Note: the PDK is modified. The flow below ran on ASAP7 with modified .lib files, in which the cells' delays, pin capacitances and power were randomly rescaled. The results are therefore not those of the original ASAP7. The other PDK files (.lef, .gds, wire RC) are unchanged.

--- config.mk ---
export PLATFORM = asap7
export DESIGN_NAME = mem_port_arbiter
export DESIGN_NICKNAME = d
export VERILOG_FILES = /design/src/rtl/mem_port_arb_pkg.sv /design/src/rtl/mem_port_arb_tag_pipe.sv /design/src/rtl/mem_port_arbiter.sv
export SDC_FILE = /design/constraint.sdc
export NUM_CORES = 1
export LEC_CHECK = 0
export BC_NLDM_LIB_FILES = /design/modified/asap7sc7p5t_AO_RVT_FF_nldm_211120.lib /design/modified/asap7sc7p5t_INVBUF_RVT_FF_nldm_220122.lib /design/modified/asap7sc7p5t_OA_RVT_FF_nldm_211120.lib /design/modified/asap7sc7p5t_SIMPLE_RVT_FF_nldm_211120.lib /design/modified/asap7sc7p5t_SEQ_RVT_FF_nldm_220123.lib
export BUFFER_PORTS_ARGS = -buffer_cell BUFx4_ASAP7_75t_R
export CAP_MARGIN = 30
export CORE_MARGIN = 1.5
export CORE_UTILIZATION = 32
export CORNER = BC
export DETAILED_ROUTE_END_ITERATION = 10
export GPL_ROUTABILITY_DRIVEN = 0
export PLACE_DENSITY = 0.95
export SETUP_SLACK_MARGIN = 15.0
export SLEW_MARGIN = 20
export SYNTH_ARGS = -nofsm -noshare
export SYNTH_HDL_FRONTEND = slang
export SYNTH_SLANG_ARGS = --single-unit
--- constraint.sdc ---
# times in ps, capacitances in fF
create_clock -name clk -period 320 [get_ports clk]
set_input_delay 64 -clock clk [delete_from_list [all_inputs] [get_ports clk]]
set_output_delay 64 -clock clk [all_outputs]
set_load 10 [all_outputs]
--- src/rtl/mem_port_arb_pkg.sv ---
// ----------------------------------------------------------------------------
// mem_port_arb_pkg
// Shared definitions for the unified-SRAM port arbiter:
//   - owner tags carried down the read-return pipe (NONE / I / D / X)
//   - arbiter FSM state encoding
//   - width of the fetch starvation counter
//   - small helper that turns a grant plus byte enables into an owner tag
// No ports (package only).
// ----------------------------------------------------------------------------
package mem_port_arb_pkg;

  localparam int STARVE_W = 4;

  localparam logic [1:0] OWN_NONE = 2'd0;
  localparam logic [1:0] OWN_I    = 2'd1;
  localparam logic [1:0] OWN_D    = 2'd2;
  localparam logic [1:0] OWN_X    = 2'd3;

  typedef enum logic {
    ST_NORMAL  = 1'b0,
    ST_FAVOR_I = 1'b1
  } arb_state_e;

  // A granted access only earns a return slot when it is a read (no byte
  // enables set); writes travel down the pipe as NONE.
  function automatic logic [1:0] read_owner(input logic       gnt,
                                            input logic [3:0] we,
                                            input logic [1:0] owner);
    return (gnt && (we == 4'b0000)) ? owner : OWN_NONE;
  endfunction

endpackage

--- src/rtl/mem_port_arb_tag_pipe.sv ---
// ----------------------------------------------------------------------------
// mem_port_arb_tag_pipe
// DEPTH-deep shift register of 2-bit owner tags. A tag enters the cycle an
// access is granted and leaves DEPTH cycles later, lined up with the SRAM
// read data for that access.
// Ports:
//   clk      clock
//   clear    synchronous clear, flushes every stage to OWN_NONE
//   tag_in   owner tag of the access granted this cycle
//   tag_out  owner tag of the access whose data is on the SRAM bus now
// ----------------------------------------------------------------------------
module mem_port_arb_tag_pipe
  import mem_port_arb_pkg::*;
#(
  parameter int DEPTH = 1
) (
  input  logic       clk,
  input  logic       clear,
  input  logic [1:0] tag_in,
  output logic [1:0] tag_out
);

  logic [1:0] stage [DEPTH];

  // Clearing every stage is what kills reads that were in flight when the
  // clear hit, so they can never surface as a late rvalid.
  always_ff @(posedge clk) begin
    if (clear) begin
      for (int i = 0; i < DEPTH; i++) begin
        stage[i] <= OWN_NONE;
      end
    end else begin
      stage[0] <= tag_in;
      for (int i = 1; i < DEPTH; i++) begin
        stage[i] <= stage[i-1];
      end
    end
  end

  assign tag_out = stage[DEPTH-1];

endmodule

--- src/rtl/mem_port_arbiter.sv ---
// ----------------------------------------------------------------------------
// mem_port_arbiter
// Shares one single-port synchronous SRAM between the instruction-fetch port
// (i_*) and the MEM-stage data port (d_*). At most one access is granted per
// cycle; read data is steered back to its owner RD_LAT cycles later. Data
// normally has priority, but a fetch denied STARVE_LIMIT cycles in a row is
// forced to win the next cycle.
//
// Optional build macro MEM_PORT_ARB_DMA_EN adds a lowest-priority preload
// port (x_*) that is granted only when neither i nor d requests.
//
// Ports:
//   clk, rst                      clock, synchronous active-high reset
//   i_req/i_addr                  fetch request (read only)
//   i_gnt/i_rvalid/i_rdata        fetch grant and read return
//   d_req/d_addr/d_we/d_wdata     data request (d_we == 0 means read)
//   d_gnt/d_rvalid/d_rdata        data grant and load return
//   mem_en/mem_addr/mem_we/
//   mem_wdata/mem_rdata           SRAM macro interface
//   x_* (MEM_PORT_ARB_DMA_EN)     preload port, same shape as d_*
// ----------------------------------------------------------------------------
module mem_port_arbiter
  import mem_port_arb_pkg::*;
#(
  parameter int ADDR_W       = 32,
  parameter int RD_LAT       = 1,
  parameter int STARVE_LIMIT = 4
) (
  input  logic              clk,
  input  logic              rst,

  input  logic              i_req,
  input  logic [ADDR_W-1:0] i_addr,
  output logic              i_gnt,
  output logic              i_rvalid,
  output logic [31:0]       i_rdata,

  input  logic              d_req,
  input  logic [ADDR_W-1:0] d_addr,
  input  logic [3:0]        d_we,
  input  logic [31:0]       d_wdata,
  output logic              d_gnt,
  output logic              d_rvalid,
  output logic [31:0]       d_rdata,

  output logic              mem_en,
  output logic [ADDR_W-1:0] mem_addr,
  output logic [3:0]        mem_we,
  output logic [31:0]       mem_wdata,
  input  logic [31:0]       mem_rdata
`ifdef MEM_PORT_ARB_DMA_EN
  ,
  input  logic              x_req,
  input  logic [ADDR_W-1:0] x_addr,
  input  logic [3:0]        x_we,
  input  logic [31:0]       x_wdata,
  output logic              x_gnt,
  output logic              x_rvalid,
  output logic [31:0]       x_rdata
`endif
);

  localparam logic [STARVE_W-1:0] STARVE_LAST = STARVE_W'(STARVE_LIMIT - 1);
  localparam logic [STARVE_W-1:0] STARVE_MAX  = '1;

  arb_state_e          state, state_next;
  logic [STARVE_W-1:0] starve_cnt, starve_cnt_next;
  logic                starve_inc;

  logic                x_req_w;
  logic [ADDR_W-1:0]   x_addr_w;
  logic [3:0]          x_we_w;
  logic [31:0]         x_wdata_w;
  logic                x_gnt_w;

  logic [1:0]          tag_in, tag_out;

  // The preload port is folded into the arbitration through these internal
  // copies; in the two-way build they are tied off and the x branch of the
  // priority chain collapses away.
`ifdef MEM_PORT_ARB_DMA_EN
  assign x_req_w   = x_req;
  assign x_addr_w  = x_addr;
  assign x_we_w    = x_we;
  assign x_wdata_w = x_wdata;
  assign x_gnt     = x_gnt_w;
`else
  assign x_req_w   = 1'b0;
  assign x_addr_w  = '0;
  assign x_we_w    = '0;
  assign x_wdata_w = '0;
`endif

  // Arbiter state and starvation counter registers.
  always_ff @(posedge clk) begin
    if (rst) begin
      state      <= ST_NORMAL;
      starve_cnt <= '0;
    end else begin
      state      <= state_next;
      starve_cnt <= starve_cnt_next;
    end
  end

  // Grant decision and next-state logic. Everything is held off during reset
  // so nothing reaches the SRAM or the core while rst is high. In FAVOR_I the
  // fetch wins if it asks; the state always falls back to NORMAL after one
  // cycle because fetch is either granted or has stopped requesting.
  always_comb begin
    i_gnt           = 1'b0;
    d_gnt           = 1'b0;
    x_gnt_w         = 1'b0;
    state_next      = state;
    starve_inc      = 1'b0;
    starve_cnt_next = '0;

    if (!rst) begin
      if (state == ST_FAVOR_I && i_req) begin
        i_gnt = 1'b1;
      end else if (d_req) begin
        d_gnt = 1'b1;
      end else if (i_req) begin
        i_gnt = 1'b1;
      end else if (x_req_w) begin
        x_gnt_w = 1'b1;
      end

      starve_inc = i_req && !i_gnt;
      if (starve_inc && starve_cnt != STARVE_MAX) begin
        starve_cnt_next = starve_cnt + 1'b1;
      end else if (starve_inc) begin
        starve_cnt_next = starve_cnt;
      end

      case (state)
        ST_NORMAL: begin
          if (starve_inc && starve_cnt == STARVE_LAST) begin
            state_next = ST_FAVOR_I;
          end
        end
        ST_FAVOR_I: begin
          if (i_gnt || !i_req) begin
            state_next = ST_NORMAL;
          end
        end
        default: state_next = ST_NORMAL;
      endcase
    end
  end

  // SRAM request mux: drive the winner's command, or all zeros when idle.
  // Fetch is read-only so its write enables and data are forced to zero.
  always_comb begin
    mem_addr  = '0;
    mem_we    = '0;
    mem_wdata = '0;
    if (i_gnt) begin
      mem_addr  = i_addr;
    end else if (d_gnt) begin
      mem_addr  = d_addr;
      mem_we    = d_we;
      mem_wdata = d_wdata;
    end else if (x_gnt_w) begin
      mem_addr  = x_addr_w;
      mem_we    = x_we_w;
      mem_wdata = x_wdata_w;
    end
  end

  assign mem_en = i_gnt | d_gnt | x_gnt_w;

  // Owner tag of this cycle's access; writes enter the pipe as NONE so they
  // never produce an rvalid.
  always_comb begin
    tag_in = OWN_NONE;
    if (i_gnt) begin
      tag_in = OWN_I;
    end else if (d_gnt) begin
      tag_in = read_owner(d_gnt, d_we, OWN_D);
    end else if (x_gnt_w) begin
      tag_in = read_owner(x_gnt_w, x_we_w, OWN_X);
    end
  end

  mem_port_arb_tag_pipe #(
    .DEPTH (RD_LAT)
  ) u_tag_pipe (
    .clk     (clk),
    .clear   (rst),
    .tag_in  (tag_in),
    .tag_out (tag_out)
  );

  // Return steering. rdata is zeroed whenever its rvalid is low so a stale
  // SRAM word never leaks to a port that did not ask for it.
  assign i_rvalid = !rst && (tag_out == OWN_I);
  assign d_rvalid = !rst && (tag_out == OWN_D);
  assign i_rdata  = i_rvalid ? mem_rdata : 32'h0;
  assign d_rdata  = d_rvalid ? mem_rdata : 32'h0;

`ifdef MEM_PORT_ARB_DMA_EN
  assign x_rvalid = !rst && (tag_out == OWN_X);
  assign x_rdata  = x_rvalid ? mem_rdata : 32'h0;
`endif

endmodule

--- asap7_excerpts/config.mk ---
# Excerpt of asap7/config.mk
# The design's config.mk overrides what is set with ?=.
export DONT_USE_CELLS          = *x1p*_ASAP7* *xp*_ASAP7*
export DONT_USE_CELLS          += SDF* ICG*
export IO_PLACER_H             ?= M4
export IO_PLACER_V             ?= M5
export MIN_ROUTING_LAYER       ?= M2
export MIN_CLK_ROUTING_LAYER   ?= M4
export MAX_ROUTING_LAYER       ?= M7
--- asap7_excerpts/tech.lef ---
# Excerpt of asap7/lef/asap7_tech_1x_201209.lef
LAYER M1
  TYPE ROUTING ;
  DIRECTION VERTICAL ;
  PITCH 0.036 ;
  WIDTH 0.018 ;
END M1
LAYER M2
  TYPE ROUTING ;
  DIRECTION HORIZONTAL ;
  WIDTH 0.018 ;
  PITCH 0.045 0.036 ;
END M2
LAYER M3
  TYPE ROUTING ;
  DIRECTION VERTICAL ;
  PITCH 0.036 ;
  WIDTH 0.018 ;
END M3
LAYER M4
  TYPE ROUTING ;
  DIRECTION HORIZONTAL ;
  PITCH 0.048 ;
  WIDTH 0.024 ;
END M4
LAYER M5
  TYPE ROUTING ;
  DIRECTION VERTICAL ;
  PITCH 0.048 ;
  WIDTH 0.024 ;
END M5
LAYER M6
  TYPE ROUTING ;
  DIRECTION HORIZONTAL ;
  PITCH 0.064 ;
  WIDTH 0.032 ;
END M6
LAYER M7
  TYPE ROUTING ;
  DIRECTION VERTICAL ;
  PITCH 0.064 ;
  WIDTH 0.032 ;
  TYPE ROUTING ;
  DIRECTION VERTICAL ;
END M7
# Excerpt of asap7/lef/asap7sc7p5t_28_R_1x_220121a.lef
SITE asap7sc7p5t
  CLASS CORE ;
  SIZE 0.054 BY 0.270 ;
END asap7sc7p5t
--- asap7_excerpts/setRC.tcl ---
# Excerpt of asap7/setRC.tcl
# kohm/um and fF/um, for estimates until the routed wires are extracted.
set_layer_rc -layer M2 -resistance 4.62311E-02 -capacitance 1.84542E-01
set_layer_rc -layer M3 -resistance 3.63251E-02 -capacitance 1.53955E-01
set_layer_rc -layer M4 -resistance 2.03083E-02 -capacitance 1.89434E-01
set_layer_rc -layer M5 -resistance 1.93005E-02 -capacitance 1.71593E-01
set_layer_rc -layer M6 -resistance 1.18619E-02 -capacitance 1.76146E-01
set_layer_rc -layer M7 -resistance 1.25311E-02 -capacitance 1.47030E-01
set_wire_rc -signal -resistance 3.23151E-02 -capacitance 1.73323E-01
set_wire_rc -clock -resistance 5.13971E-02 -capacitance 1.44549E-01
--- asap7_excerpts/modified/cells.lib ---
/* modified .lib: these are not the original PDK's values */
/* Excerpt of the modified library that the flow read. Cells: for some kinds of gate, the type with
   the most total area after synthesis. Some cells of the worst setup path after synthesis are
   included. Delay tables are given for some arcs of that path, cut to the rows and columns near its
   slews and loads. Further tables are examples, with their first few index points only. Units and
   nominal conditions, the same in each file, are given once. Other cells, attributes and tables are
   omitted. */
/* /design/modified/asap7sc7p5t_AO_RVT_FF_nldm_211120.lib (modified) */
library (asap7sc7p5t_AO_RVT_FF_nldm_211120) {
  delay_model : table_lookup;
  capacitive_load_unit (1,ff);
  leakage_power_unit : "1pW";
  time_unit : "1ps";
  voltage_unit : "1V";
  nom_voltage : 0.77;
  lu_table_template (delay_template_7x7_x1) {
    variable_1 : input_net_transition;
    variable_2 : total_output_net_capacitance;
  }
  power_lut_template (power_template_7x7_x1) {
    variable_1 : input_transition_time;
    variable_2 : total_output_net_capacitance;
  }
  cell (AO22x2_ASAP7_75t_R) {
    area : 0.1458;
    leakage_power () {
      value : 352.612;
    }
    pin (Y) {
      direction : output;
      function : "(A1 * A2) + (B1 * B2)";
      timing () {
        related_pin : "A1";
        timing_sense : positive_unate;
        timing_type : combinational;
        cell_rise (delay_template_7x7_x1) {
          index_1 ("5, 10, 20");
          index_2 ("1.44, 2.88, 5.76");
          values ( \
            "15.9291, 18.4936, 22.8162", \
            "16.8663, 19.4153, 23.7506", \
            "18.6748, 21.2358, 25.563" \
          );
        }
      }
      internal_power () {
        related_pin : "B2";
        when : "(!A1 * !A2 * B1)";
        rise_power (power_template_7x7_x1) {
          index_1 ("5, 10");
          index_2 ("1.44, 2.88, 5.76");
          values ( \
            "0.357185, 0.37258, 0.390484", \
            "0.345886, 0.360378, 0.37864" \
          );
        }
      }
    }
    pin (A1) {
      direction : input;
      capacitance : 0.61852;
      rise_capacitance : 0.61852;
      fall_capacitance : 0.618135;
    }
    pin (A2) {
      direction : input;
      capacitance : 0.672238;
      rise_capacitance : 0.664206;
      fall_capacitance : 0.672238;
    }
    pin (B1) {
      direction : input;
      capacitance : 0.658131;
      rise_capacitance : 0.658131;
      fall_capacitance : 0.649984;
    }
    pin (B2) {
      direction : input;
      capacitance : 0.700667;
      rise_capacitance : 0.700667;
      fall_capacitance : 0.700628;
    }
  }
}
/* /design/modified/asap7sc7p5t_INVBUF_RVT_FF_nldm_220122.lib (modified) */
library (asap7sc7p5t_INVBUF_RVT_FF_nldm_211120) {
  lu_table_template (delay_template_7x7_x1) {
    variable_1 : input_net_transition;
    variable_2 : total_output_net_capacitance;
  }
  cell (BUFx3_ASAP7_75t_R) {
    area : 0.08748;
    pin (Y) {
      direction : output;
      function : "A";
      timing () {
        related_pin : "A";
        timing_sense : positive_unate;
        timing_type : combinational;
        cell_rise (delay_template_7x7_x1) {
          index_1 ("10, 20, 40, 80");
          index_2 ("11.52, 23.04");
          values ( \
            "19.9852, 28.9323", \
            "22.3229, 31.2729", \
            "25.5927, 34.5031", \
            "29.7938, 38.7576" \
          );
        }
      }
    }
    pin (A) {
      direction : input;
      capacitance : 0.748994;
      rise_capacitance : 0.748835;
      fall_capacitance : 0.748994;
    }
  }
  cell (BUFx6f_ASAP7_75t_R) {
    area : 0.1458;
    leakage_power () {
      value : 503.595;
    }
    pin (Y) {
      direction : output;
      function : "A";
    }
    pin (A) {
      direction : input;
      capacitance : 1.43981;
      rise_capacitance : 1.43981;
      fall_capacitance : 1.43599;
    }
  }
  cell (INVx1_ASAP7_75t_R) {
    area : 0.04374;
    leakage_power () {
      value : 51.2074;
    }
    pin (Y) {
      direction : output;
      function : "!A";
    }
    pin (A) {
      direction : input;
      capacitance : 0.895668;
      rise_capacitance : 0.895618;
      fall_capacitance : 0.895668;
    }
  }
  cell (INVx3_ASAP7_75t_R) {
    area : 0.0729;
    pin (Y) {
      direction : output;
      function : "!A";
      timing () {
        related_pin : "A";
        timing_sense : negative_unate;
        timing_type : combinational;
        cell_rise (delay_template_7x7_x1) {
          index_1 ("5, 10");
          index_2 ("1.44, 2.88, 5.76");
          values ( \
            "3.03403, 3.95575, 5.76724", \
            "3.86668, 5.07074, 6.96734" \
          );
        }
      }
    }
    pin (A) {
      direction : input;
      capacitance : 2.56688;
      rise_capacitance : 2.56586;
      fall_capacitance : 2.56688;
    }
  }
}
/* /design/modified/asap7sc7p5t_OA_RVT_FF_nldm_211120.lib (modified) */
library (asap7sc7p5t_OA_RVT_FF_nldm_211120) {
  lu_table_template (delay_template_7x7_x1) {
    variable_1 : input_net_transition;
    variable_2 : total_output_net_capacitance;
  }
  cell (OA21x2_ASAP7_75t_R) {
    area : 0.10206;
    leakage_power () {
      value : 306.638;
    }
    pin (Y) {
      direction : output;
      function : "(A1 * B) + (A2 * B)";
      timing () {
        related_pin : "A1";
        timing_sense : positive_unate;
        timing_type : combinational;
        cell_rise (delay_template_7x7_x1) {
          index_1 ("5, 10");
          index_2 ("1.44, 2.88");
          values ( \
            "15.6223, 18.15", \
            "17.0821, 19.6103" \
          );
        }
      }
    }
    pin (A1) {
      direction : input;
      capacitance : 0.840966;
      rise_capacitance : 0.829763;
      fall_capacitance : 0.840966;
    }
    pin (A2) {
      direction : input;
      capacitance : 0.881946;
      rise_capacitance : 0.881946;
      fall_capacitance : 0.881853;
    }
    pin (B) {
      direction : input;
      capacitance : 0.865397;
      rise_capacitance : 0.865397;
      fall_capacitance : 0.855783;
    }
  }
}
/* /design/modified/asap7sc7p5t_SIMPLE_RVT_FF_nldm_211120.lib (modified) */
library (asap7sc7p5t_SIMPLE_RVT_FF_nldm_250407) {
  lu_table_template (delay_template_7x7) {
    variable_1 : input_net_transition;
    variable_2 : total_output_net_capacitance;
  }
  power_lut_template (power_template_7x7) {
    variable_1 : input_transition_time;
    variable_2 : total_output_net_capacitance;
  }
  cell (AND2x2_ASAP7_75t_R) {
    area : 0.08748;
    cell_leakage_power : 120.634;
    leakage_power () {
      value : 120.634;
    }
    pin (Y) {
      direction : output;
      function : "(A * B)";
      timing () {
        related_pin : "B";
        timing_sense : positive_unate;
        timing_type : combinational;
        cell_rise (delay_template_7x7) {
          index_1 ("20, 40");
          index_2 ("5.76, 11.52, 23.04");
          values ( \
            "24.2489, 31.767, 46.3328", \
            "27.6947, 35.33, 49.9243" \
          );
        }
      }
      internal_power () {
        related_pin : "B";
        rise_power (power_template_7x7) {
          index_1 ("5, 10");
          index_2 ("1.44, 2.88");
          values ( \
            "0.675645, 0.698207", \
            "0.665428, 0.68515" \
          );
        }
      }
    }
    pin (A) {
      direction : input;
      capacitance : 0.876567;
      rise_capacitance : 0.876567;
      fall_capacitance : 0.859066;
    }
    pin (B) {
      direction : input;
      capacitance : 0.894367;
      rise_capacitance : 0.893015;
      fall_capacitance : 0.894367;
    }
  }
  cell (AND3x1_ASAP7_75t_R) {
    area : 0.08748;
    pin (Y) {
      direction : output;
      function : "(A * B * C)";
      timing () {
        related_pin : "C";
        timing_sense : positive_unate;
        timing_type : combinational;
        cell_rise (delay_template_7x7) {
          index_1 ("5, 10");
          index_2 ("2.88, 5.76, 11.52");
          values ( \
            "22.9819, 30.5812, 45.0633", \
            "23.616, 31.208, 45.7066" \
          );
        }
      }
    }
    pin (A) {
      direction : input;
      capacitance : 1.01265;
      rise_capacitance : 1.01125;
      fall_capacitance : 1.01265;
    }
    pin (B) {
      direction : input;
      capacitance : 0.949293;
      rise_capacitance : 0.949293;
      fall_capacitance : 0.931978;
    }
    pin (C) {
      direction : input;
      capacitance : 1.0004;
      rise_capacitance : 1.0004;
      fall_capacitance : 0.981891;
    }
  }
  cell (NAND2x1_ASAP7_75t_R) {
    area : 0.08748;
    cell_leakage_power : 205.194;
    leakage_power () {
      value : 205.194;
    }
    pin (Y) {
      direction : output;
      function : "(!A) + (!B)";
      timing () {
        related_pin : "A";
        timing_sense : negative_unate;
        timing_type : combinational;
        cell_rise (delay_template_7x7) {
          index_1 ("5, 10");
          index_2 ("0.72, 1.44");
          values ( \
            "5.66111, 7.12276", \
            "6.85761, 8.32799" \
          );
        }
      }
    }
    pin (A) {
      direction : input;
      capacitance : 1.32715;
      rise_capacitance : 1.32715;
      fall_capacitance : 1.28573;
    }
    pin (B) {
      direction : input;
      capacitance : 1.32908;
      rise_capacitance : 1.3271;
      fall_capacitance : 1.32908;
    }
  }
  cell (NOR2x1_ASAP7_75t_R) {
    area : 0.08748;
    cell_leakage_power : 115.6;
    leakage_power () {
      value : 115.6;
    }
    pin (Y) {
      direction : output;
      function : "(!A * !B)";
      timing () {
        related_pin : "A";
        timing_sense : negative_unate;
        timing_type : combinational;
        cell_rise (delay_template_7x7) {
          index_1 ("5, 10, 20");
          index_2 ("0.72, 1.44, 2.88");
          values ( \
            "5.14832, 6.5817, 9.3852", \
            "6.07307, 7.5522, 10.3697", \
            "7.26445, 9.02797, 12.1587" \
          );
        }
      }
    }
    pin (A) {
      direction : input;
      capacitance : 1.39448;
      rise_capacitance : 1.34752;
      fall_capacitance : 1.39448;
    }
    pin (B) {
      direction : input;
      capacitance : 1.41336;
      rise_capacitance : 1.41336;
      fall_capacitance : 1.41085;
    }
  }
  cell (OR4x1_ASAP7_75t_R) {
    area : 0.10206;
    cell_leakage_power : 177.554;
    leakage_power () {
      value : 177.554;
    }
    pin (Y) {
      direction : output;
      function : "(A) + (B) + (C) + (D)";
      timing () {
        related_pin : "A";
        timing_sense : positive_unate;
        timing_type : combinational;
        cell_rise (delay_template_7x7) {
          index_1 ("5, 10");
          index_2 ("0.72, 1.44");
          values ( \
            "9.36426, 11.2977", \
            "10.7023, 12.638" \
          );
        }
      }
    }
    pin (A) {
      direction : input;
      capacitance : 0.932841;
      rise_capacitance : 0.932841;
      fall_capacitance : 0.93064;
    }
    pin (B) {
      direction : input;
      capacitance : 0.871376;
      rise_capacitance : 0.855044;
      fall_capacitance : 0.871376;
    }
    pin (C) {
      direction : input;
      capacitance : 0.869514;
      rise_capacitance : 0.851526;
      fall_capacitance : 0.869514;
    }
    pin (D) {
      direction : input;
      capacitance : 0.895229;
      rise_capacitance : 0.875671;
      fall_capacitance : 0.895229;
    }
  }
}
/* /design/modified/asap7sc7p5t_SEQ_RVT_FF_nldm_220123.lib (modified) */
library (asap7sc7p5t_SEQ_RVT_FF_nldm_220123) {
  lu_table_template (delay_template_7x7) {
    variable_1 : input_net_transition;
    variable_2 : total_output_net_capacitance;
  }
  power_lut_template (passive_power_template_7x1) {
    variable_1 : input_transition_time;
  }
  cell (DFFHQNx1_ASAP7_75t_R) {
    area : 0.2916;
    leakage_power () {
      value : 311.945;
    }
    pin (QN) {
      direction : output;
      function : "IQN";
      timing () {
        related_pin : "CLK";
        timing_sense : non_unate;
        timing_type : rising_edge;
        cell_rise (delay_template_7x7) {
          index_1 ("5, 10");
          index_2 ("0.72, 1.44");
          values ( \
            "34.0924, 37.4571", \
            "35.6811, 39.0055" \
          );
        }
      }
    }
    pin (CLK) {
      direction : input;
      capacitance : 0.809115;
      rise_capacitance : 0.802046;
      fall_capacitance : 0.809115;
      internal_power () {
        when : "(!D * !QN)";
        fall_power (passive_power_template_7x1) {
          index_1 ("5, 10");
          values ( \
            "0.671543, 0.666122" \
          );
        }
      }
    }
    pin (D) {
      direction : input;
      capacitance : 0.963092;
      rise_capacitance : 0.963092;
      fall_capacitance : 0.959847;
    }
    ff (IQN,IQNN) {
      clocked_on : "CLK";
      next_state : "!D";
    }
  }
}
The following results are with the modified .lib, not the original.
# Word-level counts from Yosys, hierarchy flattened
# Memories as Yosys holds them, arrays and structs flattened.
# Cells that the tools add are included.
# W data, S select, Z words.
# totals
register_bits,5
ram_bits,2
inputBits,136
output_inout_bits,137
word_cells,53
n_memories,1
# classes
addsub,1
n_eq_ne,5
muxes,29
bitwise_logic,2
n_reduce_logical,13
# memory_table
name,depth,word_bits,rd,rd_clocked_by_memory_dff,wr,line_no,source
u_tag_pipe.stage,1,2,1,0,1,mem_port_arb_tag_pipe.sv:23,logic [1:0] stage [DEPTH];
# ops
op,count
$mux W32,6
$mux W4,4
$mux W1,14
$mux W2,4
$logic_and A1 B1 Y1,7
$add A4 B1 Y4 const B,1
$eq A4 B2 Y1 const B,1
$logic_not A4 Y1,1
$ne A4 B4 Y1 const B,1
$logic_not A1 Y1,3
$eq A2 B1 Y1 const B,1
$eq A2 B2 Y1 const B,1
$ne A2 B1 Y1 const B,1
$pmux W1 S2,1
$reduce_or A2 Y1,1
$logic_or A1 B1 Y1,1
$not A1 Y1,1
$or A1 B1 Y1,1

# Logic depth before layout (Yosys ltp)
# depth
ltp_word,9
mapped_depth,5
mapped_depth_nobuf,3

# Modules after synthesis
# A second synthesis with hierarchy kept.
# hier_totals
cells_unflattened,188
area_unflattened_um2,20.208
# modules_own_cells
module,instances,cells_per_inst,area_per_inst_um2,seq_area_each_um2
mem_port_arbiter,1,181,19.187,1.458
mem_port_arb_tag_pipe,1,7,1.021,0.583

# Worst setup path before layout
# Ideal clock, no wire load.
# synth_path
path_type,input port to output port
from,in rst
to,out i_rdata[22]
arrival_ps,157.9
required_time_ps,256.0
slack_ps,98.1
stages,4
n_path_buf,1
path_cell_list,INVx3 AND3x1 BUFx3 AND2x2
# synth_via
elab_chain_len,3
# synth_lines
item,line_no,source
from (decl),mem_port_arbiter.sv:30,"input logic rst,"
$logic_not A1 Y1,mem_port_arbiter.sv:196,assign i_rvalid = !rst && (tag_out == OWN_I);
$logic_and A1 B1 Y1,mem_port_arbiter.sv:196,
named net i_rvalid,mem_port_arbiter.sv:35,"output logic i_rvalid,"
$mux W32,mem_port_arbiter.sv:198,assign i_rdata = i_rvalid ? mem_rdata : 32'h0;
to (decl),mem_port_arbiter.sv:36,"output logic [31:0] i_rdata,"
# The timed path passes the listed nets, and every way through them passes these cells.

# Worst setup path after layout
# layout_path
from,in rst
to,out mem_wdata[24]
# layout_via
elab_chain_len,3
word_cells_on_any_way,4
cone_classes,mux: 4
# layout_lines
item,line_no,source
$mux W1,mem_port_arbiter.sv:117,if (!rst) begin
$mux W32,mem_port_arbiter.sv:159,end else if (d_gnt) begin
$mux W32 *,mem_port_arbiter.sv:157,if (i_gnt) begin
to (decl),mem_port_arbiter.sv:49,"output logic [31:0] mem_wdata,"
# Every way passes the cells marked *; elsewhere a longest branch is shown, timed or not.

# Cells and area after synthesis, for the excerpt's cell types
# synth_cells_by_type
cell,count,area_um2
AND2x2,102,8.923
AO22x2,32,4.666
DFFHQNx1,7,2.041
BUFx6f,6,0.875
BUFx3,7,0.612
INVx1,7,0.306
OA21x2,3,0.306
AND3x1,3,0.262
OR4x1,2,0.204
NAND2x1,1,0.087
NOR2x1,1,0.087
INVx3,1,0.073
other types (8),12,1.502
all cells,184,19.945

# Slew, load and delay along the worst setup path after synthesis
# Ideal clock, no wire load.
# synth_launch
path_type,input port to output port
port_arrival_ps,64.0
# synth_path_arcs
cell,pins,edges,input_slew_ps,fanout,load_cap_fF,arc_delay_ps,t_out_ps
INVx3,A->Y,fall->rise,0.0,5,4.41,3.8,67.8
AND3x1,C->Y,rise->rise,6.6,6,4.93,28.6,96.3
BUFx3,A->Y,rise->rise,31.4,10,18.04,29.2,125.6
AND2x2,B->Y,rise->rise,34.1,1,10.00,32.3,157.9
# synth_path_end
arrival_ps,157.9
required_time_ps,256.0
slack_ps,98.1

The following results are with the modified .lib, not the original.
==> impl_metrics.csv <==
group,metric,value,unit
status,outcome,"finished, final reports clean",
timing,setup_viol,0,
global_route,grt_pass1_vias,2854,
yosys,synth.avg_cell_area,0.1084,um2
global_route,grtUsageTotal,0.1208,
timing,fin_ws,51.58,ps
cells_and_area,final_util,0.8165,
drt,via_count,2977,
min_path,hp-class,"flip-flop to flip-flop",
floorplan,core,59.19,um2
critical_path,timing.critical_path.mode_cell,"BUFx4",
timing,skew,1.349,ps
drt,first_pass_iters,3,
drt,first_iter_violations,63,
yosys,yosysMostFrequentCell,"AND2x2",
yosys,syn-num-nets,320,
timing,max_freq,3.726,GHz
place,placed_area,48.00,um2
timing,rsz0062_at_grt,"no",
yosys,synth_top_area_cell,"AND2x2",
floorplan,core.rowCount,28,
cells_and_area,drive_gt1_frac,0.9421,
place,hpwl,1149,um
critical_path,worstSetupStartpointType,"input pin",
drt,post_drt_wl_per_cell,2.459,um
critical_path,reg2regPathDepth,3,
floorplan,ios,273,
clock_tree,postCtsSetupRepairBufs,0,
clock_tree,clkLatencyLatePin,25,ps
critical_path,worstPathRequired,256,ps
critical_path,cp-end-kind,"output pin",
critical_path,critPathArrivalTime,204,ps
yosys,seq_area_frac_synth,0.1023,
power,p_leak,70.16,nW
clock_tree,cts_root_buf,"BUFx2",
cells_and_area,n_fill_cell,317,
critical_path,worstPathMaxFanout,29,
global_route,grt_pass1_wl,1774,um
yosys,ys_top_cells_by_area,"AND2x2 45%, AO22x2 23%, DFFHQNx1 10%",
drt,drt-vias-per-instance,5.895,
drt,drc_errors,0,
place,dpl_worst_slack,56.64,ps
clock_tree,cts-hold-fix-buffers,0,
place,dpl.cell_count,501,
place,io_buffers,272,
drt,drt-total-wl,1242,um
timing,period_share,0.8388,
floorplan,initial_core_util,0.3369,
cells_and_area,final_cell_area,48.33,um2
floorplan,dieArea,118.7,um2
yosys,yosysTopAreaCellShare,0.4474,
floorplan,fp.dieH,10.89,um
cells_and_area,post_layout_nonfiller_instances,505,
timing,slew_headroom,0.7656,
clock_tree,ctsResizeCount,0,
clock_tree,cts.sinks,7,
global_route,grt_max_degree,34,
clock_tree,cts_tree,"built",
timing,hold_violations,0,
critical_path,worst-path-stages,6,
drt,drtAntennaViolNets,0,
cells_and_area,num_antenna_cells,0,
cells_and_area,layout.nets,586,
yosys,synthDistinctLibCells,20,
yosys,synth_common_cells,"102 x AND2x2, 32 x AO22x2, 7 x BUFx3, 7 x DFFHQNx1, 7 x INVx1",
critical_path,path_class,"input pin to output pin",
floorplan,fp.dieW,10.89,um
timing,period_needed,268.4,ps
critical_path,cp_slowest_stage_delay,41,ps
cells_and_area,area_growth,142.3,%
yosys,syn_inst,184,
power,ir_drop,1.924,mV
clock_tree,cts_buffers,3,
critical_path,worst_path_max_delay_cell,"OA211x2",
clock_tree,cts_max_path_buffers,2,
critical_path,crit_chain,"BUFx4 > INVx3 > OA211x2 > BUFx6f > AND2x2 > BUFx4",
timing,slew_violations,0,
run,cap_violations,0,
critical_path,cpLargestDelayFamily,"buffers and inverters",
yosys,async_reset_ff_frac,0,
timing,tightest_slew,75.02,ps
clock_tree,clk_pin_slew,13,ps
yosys,yosys_warnings,1,
timing,finalSetupTns,0,ps
min_path,hold_path_depth,1,
global_route,grt-ovfl-total,0,
yosys,synth-seq-cells,7,
power,p_per_area,6466,mW/mm2
yosys,synth_area,19.95,um2
yosys,ys.flop_type,"DFFHQNx1",
clock_tree,htreeDepth,1,
critical_path,crit_buf_inv,4,
[metal layers]
layer	track usage	up-vias	routed length (um)	part of all wire
M5	0.09921	0	193	0.16
M7	0	-	0	0
M2	0.2002	1323	362	0.29
M1	-	1144	-	-
M4	0.09574	177	198	0.16
M3	0.2082	333	487	0.39
M6	0	0	0	0
[placed cells by master, fill, tap and decap left out, types with 2 or more instances in the layout]
master,Yosys,layout
BUFx4,0,272
AND2x2,102,102
AO22x2,32,32
INVx1,7,7
DFFHQNx1,7,7
BUFx3,7,4
AND3x1,3,3
OA21x2,3,3
BUFx2,2,3
AOI211x1,2,2
OA211x2,2,2
OR4x1,2,2
BUFx6f,6,2
[report_power, final]
part,internal [mW],switching (mW)
Combinational,0.129,0.109
Sequential,0.0309,0.000628
Clock,0.0270,0.0165
Total,0.187,0.126
[state kept, by name, indices dropped and copies added, names as in the netlist]
register	flops
starve_cnt	4
state	1
u_tag_pipe.stage	2
[area by class of cell]
type | instances | area [um2] | share of cell area
repair buffers | 278 | 28.40 | 0.5876
multi-input cells | 152 | 15.54 | 0.3216
well taps | 56 | 1.633 | 0.03379
flip-flops and latches | 7 | 2.041 | 0.04223
inverters | 8 | 0.3791 | 0.007843
clock buffers | 4 | 0.3353 | 0.006938
[through the flow]
stage	power [mW]	hold WS [ps]
2_1_floorplan	0.1516	47.18
3_3_place_gp	0.2695	49.63
3_5_place_dp	0.2705	49.52
4_1_cts	0.3136	49.29
5_1_grt	0.3189	51.01
6_report	0.3125	49.02
[logic make-up after synthesis]
logic type,Yosys count,share of synthesized area
buffers and inverters,25,0.1184
flip-flops,7,0.1023
AND/OR/NAND/NOR,112,0.4949
AO/OA/AOI/OAI,40,0.2844
[path summary, 6_finish.rpt]
path	start	to	slack, ps
hold reg to reg	starve_cnt[3]$_SDFFE_PP0P_	state$_SDFF_PP0_	49
setup / recovery	rst	mem_wdata[24]	52
hold / removal	starve_cnt[3]$_SDFFE_PP0P_	state$_SDFF_PP0_	49
setup reg to reg	state$_SDFF_PP0_	u_tag_pipe.stage[0][1]$_SDFF_PP0_	177
No activity file was read; power rests on OpenSTA's default activity.
